File: config.mk
export PLATFORM = asap7
export DESIGN_NAME = bfly_pair_addsub_flat
export DESIGN_NICKNAME = d
export VERILOG_FILES = /design/src/rtl/bfly_pair_addsub_if.sv /design/src/rtl/bfly_pair_addsub.sv /design/src/flat_wrapper.sv
export SDC_FILE = /design/constraint.sdc
export NUM_CORES = 2
export LEC_CHECK = 0
export ABC_AREA = 1
export BUFFER_PORTS_ARGS = -buffer_cell BUFx2_ASAP7_75t_R
export CORE_ASPECT_RATIO = 1.5
export CORE_UTILIZATION = 55
export CORNER = BC
export DETAILED_ROUTE_END_ITERATION = 7
export GPL_TIMING_DRIVEN = 0
export PLACE_DENSITY = 0.87
export SKIP_LAST_GASP = 1
export SLEW_MARGIN = 20
export SYNTH_ARGS = -nofsm -noshare
export SYNTH_HDL_FRONTEND = slang
export SYNTH_SLANG_ARGS = --single-unit
File: constraint.sdc
# times in ps, capacitances in fF
create_clock -name clk -period 360 [get_ports clk]
set_input_delay 54 -clock clk [delete_from_list [all_inputs] [get_ports clk]]
set_output_delay 54 -clock clk [all_outputs]
set_load 2 [all_outputs]
File: src/rtl/bfly_pair_addsub_if.sv
// Lane-packed input/output bundle for the radix-2 butterfly add/sub stage.
// Lane i occupies bits [i*W +: W] of each real/imag bus.
interface bfly_pair_addsub_if #(
   parameter int IN_W  = 10,
   parameter int OUT_W = IN_W + 1,
   parameter int N     = 16
);
   logic                 din_valid;
   logic                 din_sof;
   logic [N*IN_W-1:0]    din_re;
   logic [N*IN_W-1:0]    din_im;
   logic                 dout_valid;
   logic                 dout_sel;
   logic [N*OUT_W-1:0]   dout_re;
   logic [N*OUT_W-1:0]   dout_im;
   logic                 err_orphan;

   modport master (
      output din_valid, din_sof, din_re, din_im,
      input  dout_valid, dout_sel, dout_re, dout_im, err_orphan
   );

   modport slave (
      input  din_valid, din_sof, din_re, din_im,
      output dout_valid, dout_sel, dout_re, dout_im, err_orphan
   );
endinterface

File: src/rtl/bfly_pair_addsub.sv
// Radix-2 butterfly add/subtract: holds vector A, emits A+B on B, then A-B the
// following cycle. Full-precision results, no backpressure.
module bfly_pair_addsub #(
   parameter int IN_W  = 10,
   parameter int OUT_W = IN_W + 1,
   parameter int N     = 16
) (
   input  logic                 clk,
   input  logic                 rstn,
   bfly_pair_addsub_if.slave    io
);

   typedef enum logic {S_A = 1'b0, S_B = 1'b1} state_t;

   state_t               state_q, state_d;
   logic [N*IN_W-1:0]    hold_re_q, hold_re_d;
   logic [N*IN_W-1:0]    hold_im_q, hold_im_d;
   logic [N*OUT_W-1:0]   diff_re_q, diff_re_d;
   logic [N*OUT_W-1:0]   diff_im_q, diff_im_d;
   logic                 diff_pend_q, diff_pend_d;
   logic                 dout_valid_q, dout_valid_d;
   logic                 dout_sel_q, dout_sel_d;
   logic [N*OUT_W-1:0]   dout_re_q, dout_re_d;
   logic [N*OUT_W-1:0]   dout_im_q, dout_im_d;
   logic                 err_q, err_d;
   logic                 take_b;

   logic [N*OUT_W-1:0]   sum_re, sum_im, dif_re, dif_im;

   function automatic logic signed [OUT_W-1:0] sext(input logic signed [IN_W-1:0] x);
      return {{(OUT_W-IN_W){x[IN_W-1]}}, x};
   endfunction

   function automatic logic signed [OUT_W-1:0] lane_add(input logic signed [IN_W-1:0] a,
                                                         input logic signed [IN_W-1:0] b);
      return sext(a) + sext(b);
   endfunction

   function automatic logic signed [OUT_W-1:0] lane_sub(input logic signed [IN_W-1:0] a,
                                                         input logic signed [IN_W-1:0] b);
      return sext(a) - sext(b);
   endfunction

   // Stage p0: per-lane butterfly of the held A against the incoming B
   for (genvar i = 0; i < N; i++) begin : g_lane
      assign sum_re[i*OUT_W +: OUT_W] = lane_add(hold_re_q[i*IN_W +: IN_W], io.din_re[i*IN_W +: IN_W]);
      assign sum_im[i*OUT_W +: OUT_W] = lane_add(hold_im_q[i*IN_W +: IN_W], io.din_im[i*IN_W +: IN_W]);
      assign dif_re[i*OUT_W +: OUT_W] = lane_sub(hold_re_q[i*IN_W +: IN_W], io.din_re[i*IN_W +: IN_W]);
      assign dif_im[i*OUT_W +: OUT_W] = lane_sub(hold_im_q[i*IN_W +: IN_W], io.din_im[i*IN_W +: IN_W]);
   end

   always_comb begin
      state_d   = state_q;
      hold_re_d = hold_re_q;
      hold_im_d = hold_im_q;
      err_d     = 1'b0;
      take_b    = 1'b0;
      case (state_q)
         S_A: begin
            if (io.din_valid) begin
               hold_re_d = io.din_re;
               hold_im_d = io.din_im;
               state_d   = S_B;
            end
         end
         S_B: begin
            if (io.din_valid) begin
               if (io.din_sof) begin
                  // A fresh start-of-frame replaces the stranded A
                  hold_re_d = io.din_re;
                  hold_im_d = io.din_im;
                  err_d     = 1'b1;
               end else begin
                  take_b  = 1'b1;
                  state_d = S_A;
               end
            end
         end
         default: state_d = S_A;
      endcase
   end

   // Output select: a new sum always wins; the pending diff drains the cycle after
   always_comb begin
      dout_valid_d = 1'b0;
      dout_sel_d   = dout_sel_q;
      dout_re_d    = dout_re_q;
      dout_im_d    = dout_im_q;
      diff_pend_d  = diff_pend_q;
      diff_re_d    = diff_re_q;
      diff_im_d    = diff_im_q;
      if (take_b) begin
         dout_valid_d = 1'b1;
         dout_sel_d   = 1'b0;
         dout_re_d    = sum_re;
         dout_im_d    = sum_im;
         diff_re_d    = dif_re;
         diff_im_d    = dif_im;
         diff_pend_d  = 1'b1;
      end else if (diff_pend_q) begin
         dout_valid_d = 1'b1;
         dout_sel_d   = 1'b1;
         dout_re_d    = diff_re_q;
         dout_im_d    = diff_im_q;
         diff_pend_d  = 1'b0;
      end
   end

   // Stage p1: registered outputs and buffers
   always_ff @(posedge clk or negedge rstn) begin
      if (!rstn) begin
         state_q      <= S_A;
         hold_re_q    <= '0;
         hold_im_q    <= '0;
         diff_re_q    <= '0;
         diff_im_q    <= '0;
         diff_pend_q  <= 1'b0;
         dout_valid_q <= 1'b0;
         dout_sel_q   <= 1'b0;
         dout_re_q    <= '0;
         dout_im_q    <= '0;
         err_q        <= 1'b0;
      end else begin
         state_q      <= state_d;
         hold_re_q    <= hold_re_d;
         hold_im_q    <= hold_im_d;
         diff_re_q    <= diff_re_d;
         diff_im_q    <= diff_im_d;
         diff_pend_q  <= diff_pend_d;
         dout_valid_q <= dout_valid_d;
         dout_sel_q   <= dout_sel_d;
         dout_re_q    <= dout_re_d;
         dout_im_q    <= dout_im_d;
         err_q        <= err_d;
      end
   end

   assign io.dout_valid = dout_valid_q;
   assign io.dout_sel   = dout_sel_q;
   assign io.dout_re    = dout_re_q;
   assign io.dout_im    = dout_im_q;
   assign io.err_orphan = err_q;

endmodule

File: src/flat_wrapper.sv
// flat-port wrapper written by rule: the top's interface ports become plain ports
module bfly_pair_addsub_flat 
#(
   parameter int IN_W  = 10,
   parameter int OUT_W = IN_W + 1,
   parameter int N     = 16
)
  (clk, rstn, io_din_valid, io_din_sof, io_din_re, io_din_im, io_dout_valid, io_dout_sel, io_dout_re, io_dout_im, io_err_orphan);
  bfly_pair_addsub_if #(.IN_W(IN_W), .OUT_W(OUT_W), .N(N)) io_i ();
  input  logic clk;
  input  logic rstn;
  input wire logic [$bits(io_i.din_valid)-1:0] io_din_valid;
  input wire logic [$bits(io_i.din_sof)-1:0] io_din_sof;
  input wire logic [$bits(io_i.din_re)-1:0] io_din_re;
  input wire logic [$bits(io_i.din_im)-1:0] io_din_im;
  output wire logic [$bits(io_i.dout_valid)-1:0] io_dout_valid;
  output wire logic [$bits(io_i.dout_sel)-1:0] io_dout_sel;
  output wire logic [$bits(io_i.dout_re)-1:0] io_dout_re;
  output wire logic [$bits(io_i.dout_im)-1:0] io_dout_im;
  output wire logic [$bits(io_i.err_orphan)-1:0] io_err_orphan;
  assign io_i.din_valid = io_din_valid;
  assign io_i.din_sof = io_din_sof;
  assign io_i.din_re = io_din_re;
  assign io_i.din_im = io_din_im;
  assign io_dout_valid = io_i.dout_valid;
  assign io_dout_sel = io_i.dout_sel;
  assign io_dout_re = io_i.dout_re;
  assign io_dout_im = io_i.dout_im;
  assign io_err_orphan = io_i.err_orphan;
  bfly_pair_addsub #(.IN_W(IN_W), .OUT_W(OUT_W), .N(N)) u_core (.clk(clk), .rstn(rstn), .io(io_i));
endmodule
# Word-level counts from Yosys, hierarchy flattened

Index checks and enable logic that the tools add are counted.

Add/subtract/negate cells: 64
$mul: 0
Divide/modulo/power cells: 0
Order comparisons: 0
Eq/ne operators: 3
Shift-type cells: 0
Mux-type cells: 26
Bitwise operators: 1
Reduce and logical (&&, ||, !) cells: 2

Operator list:

| operator           | number |
|---|---|
| $mux 160           | 6 |
| $mux 176           | 4 |
| $pmux 160 s2       | 2 |
| $add 10x10->11     | 32 |
| $sub 10x10->11     | 32 |
| $mux 1             | 13 |
| $ne 2x2->1 const B | 3 |
| $reduce_and 3->1   | 1 |
| $pmux 1 s2         | 1 |
| $reduce_bool 2->1  | 1 |
| $not 1->1          | 1 |

Flip-flop bits (word level): 1029
Bits in latches: 0
RAM bits: 0
Memory bits (read-only): 0
Input bits: 324
Output and inout port bits: 355
Memories kept: 0

# Logic depth before layout (Yosys ltp)

Depth after elaboration: 4
Mapped depth: 14

# Least setup slack after synthesis

No wires, ideal clock.

Path kind: register to register
Start: register u_core.hold_re_q[30]
End: register u_core.diff_re_q[42]
Data arrival time: 266.0 ps
Path slack: 79.3 ps
Stages on the path, launching flop included: 14
Buffers on the path: 0
Period minus slack after synthesis: 280.7 ps
Cell sequence: DFFASRHQNx1 -> AND2x2 -> FAx1 -> INVx1 -> FAx1 -> INVx1 -> MAJx2 -> INVx1 -> AOI21x1 -> OA21x2 -> NOR2x1 -> OAI22x1 -> FAx1 -> AO21x1

Cells in the longest elaborated chain, start to end: 1

RTL lines:

| item                   | RTL line                | source |
|---|---|---|
| start, declared        | bfly_pair_addsub.sv:16  | `logic [N*IN_W-1:0] hold_re_q, hold_re_d;` |
| start signal, assigned | bfly_pair_addsub.sv:125 | `hold_re_q <= hold_re_d;` |
| $sub 10x10->11         | bfly_pair_addsub.sv:41  | `return sext(a) - sext(b);` |
| via u_core.dif_re[42]  | bfly_pair_addsub.sv:28  | `logic [N*OUT_W-1:0] sum_re, sum_im, dif_re, dif_im;` |
| end signal, assigned   | bfly_pair_addsub.sv:127 | `diff_re_q <= diff_re_d;` |
| end, declared          | bfly_pair_addsub.sv:18  | `logic [N*OUT_W-1:0] diff_re_q, diff_re_d;` |

The timed path passes the listed nets, and every way through them passes these cells.
A chain may end at the register's enable or synchronous reset.

==> flow_summary.ini <==
[grt]
gr-usage-all-layers_pct = 17.5
globalRouteOverflowTotal = 0
grt_max_degree = 104
grt_pass1_wl_mm = 45.3
grt_pass1_vias = 76700

[setup_path]
r2r_end = u_core.diff_re_q[53]
r2r_cells = 13
crit_path_top_delay_cell = BUFx24
crit_path_start_kind = input port
r2r-start = u_core.hold_re_q[40]
crit_chain = BUFx2 > BUFx2 > BUFx8 > BUFx16f > BUFx16f > BUFx16f > BUFx24 > BUFx16f
path_delay_family = buffers and inverters
cp.required_ps = 457
critical_path_class = in2async
crit_path_end_kind = asynchronous set/reset pin
crit_path_max_fanout = 98
crit_top_cell = BUFx16f
rrSetupSlack_ps = 40
crit_buf_inv = 8
critPathArrivalTime_ps = 444
slowest_delay_ps = 39

[pwr]
total_power_mw = 17.7
power_density_nw_per_um2 = 14400
power_leakage_nw = 628
vdd_drop_max_mv = 7.09

[detailed_routing]
avgRoutedWirePerCell_microns = 2.83
drc = 0
routed_via_density = 7.61
vias = 84500
wl_mm = 31.4
first_pass_iters = 6
drt_first_iter_violations = 1892
antenna_left = 0

[floorplanning]
core-area_sq_um = 1890
io-pin-count = 679
floorplan.initialDensity_pct = 55.3
rows = 197
die_w_microns = 37.6
dieArea_sq_um = 2090
die_h_microns = 55.4

[synthesis]
synth.avg_cell_area_sq_um = 0.128
synth_top_area_share_pct = 37.2
yosys_warnings = 1
syn_inst = 8198
yosys_most_used_dff = DFFASRHQNx1
synth_top_cell_by_area = DFFASRHQNx1
netlist_area_sq_um = 1050
async_flop_share_pct = 100
synth-xor-area-share_pct = 3.17
yosysSeqAreaShare_pct = 37.2
synth-simple-area-share_pct = 18.8
synthTopCellsByArea = DFFASRHQNx1 37%, AO21x1 10%, NOR2x1 10%
yosysUniqueCellTypes = 35
synth_seq_cells = 1029
synth_adder_area_share_pct = 4.32
synth_comb_area_leader = compound AO/OA/AOI/OAI gates
synth_compound_area_share_pct = 27.9

[worst_hold_path]
holdPathStages = 3
hp-class = in2reg
min_delay_worst_endpoint = u_core.hold_re_q[144]
min-delay-start = io_din_re[144]

[cts]
cts.sink_count = 1029
cts-root-buf = BUFx16f
htreeDepth = 2
clockBufferDepth = 3
cts_buffers = 51
path_clk_slew_ps = 17
clock_latency_ps = 84
cts_tree = built

[place]
hpwl_mm = 24.0
io_buffers = 666
place_congestion = 0.650
place_area_sq_um = 1160
place_inst = 10400
dp_slack_ps = 22.1

[timing]
hold_viol_final = 0
hold-worst-slack_ps = 6.48
finalSetupViolCount = 0
tns_ps = 0
drv_slew = 0
relSlewSlack_pct = 4.10
setup_ws_ps = 13.4
rsz0062_at_grt = no
period_share_pct = 96.3
min_period_ps = 347
fin_skew_ps = 11.4
max_freq_ghz = 2.89
worst_pin_slew_ps = 307

[cells_and_area]
final_common_cell = BUFx2
nNetsFinal = 11000
layout_common_cells = 1,517 x BUFx2, 1,329 x INVx1, 1,244 x AO21x1
regArea_sq_um = 390
multi_input_area_sq_um = 568
utilization_pct = 65.2
stdcell_count = 11100
syn2layout_area_growth_pct = 17.8
fillers = 8767
fin_area_sq_um = 1230
antenna_cells = 0
drive_gt1_share_pct = 26.1

[outcome]
status = completed

[run]
maxCapViolations = 0
-- registers in the layout, indices dropped and copies added (netlist names) --
name,flops
u_core.diff_im_q,176
u_core.io.dout_valid,1
u_core.io.err_orphan,1
u_core.diff_re_q,176
u_core.io.dout_sel,1
u_core.state_q,1
u_core.io.dout_im,176
u_core.diff_pend_q,1
u_core.io.dout_re,176
u_core.hold_re_q,160
u_core.hold_im_q,160
-- repair_timing --
action | in CTS | in global routing
setup buffers | 0 | 1
endpoints found under the hold margin | 402 | 0
hold buffers | 619 | 0
resized for setup | 0 | 1
endpoints found under the setup margin | 0 | 85
-- layer usage --
| metal | global-route usage, % | vias up | routed length (microns) |
|---|---|---|---|
| M1 | - | 29700 | - |
| M2 | 35.5 | 46000 | 8040 |
| M3 | 37.9 | 7928 | 16000 |
| M4 | 6.83 | 860 | 5780 |
| M5 | 5.23 | 36 | 1560 |
| M6 | 0.0556 | 6 | 28 |
| M7 | 0.00526 | - | 3 |
-- cell type report --
cell class                 count  share of cell area (%)
clock inverter                23                   0.275
buffer                       358                    2.36
tap                          493                    1.17
multi-input combinational   5446                    46.0
clock buffer                  67                    2.02
tie                         1029                    3.65
timing repair buffer        1301                    8.00
inverter                    1364                    4.88
sequential                  1029                    31.6
-- worst max-delay path by stage --
stage,cells past startpoint,slack [ps],from,to
after detailed placement,6,22,rstn,u_core.diff_re_q[62]
after global routing,8,20,rstn,u_core.diff_re_q[62]
after floorplan,13,79,u_core.hold_re_q[30],u_core.diff_re_q[42]
final,8,13,rstn,u_core.diff_re_q[62]
after CTS,13,48,u_core.hold_re_q[30],u_core.diff_re_q[42]
after global placement,1,-1224,rstn,u_core.diff_re_q[62]
-- cell usage after synthesis, types with 119 or more instances --
cell type and instances:
INVx1 1329, AO21x1 1244, NOR2x1 1203, DFFASRHQNx1 1029, AOI21x1 523, OAI21x1 514
NAND2x1 508, AND2x2 354, BUFx2 229, OAI22x1 163, MAJx2 141, FAx1 131
OA21x2 119
-- cell families after synthesis --
logic type                 count (synthesis)
AOI/OAI and AO/OA                       2753
and+or+nand+nor                         2214
buffers and inverters                   1722
DFF                                     1029
adders and majority gates                272
xor gates and xnor gates                 207
other                                      1
-- tightest hold or removal path: cells and delay by family --
kind / cells / cell delay [ps]
compound gates: 1 / 17
buf+inv: 2 / 29
-- report_power, final --
part,leakage (nW),switching (mW),internal [mW],total [mW]
Clock,27.4,1.64,2.13,3.77
Sequential,119,0.881,5.30,6.18
Combinational,482,4.46,3.30,7.76
Total,628,6.98,10.7,17.7
Power figures use the tool's default switching activity.
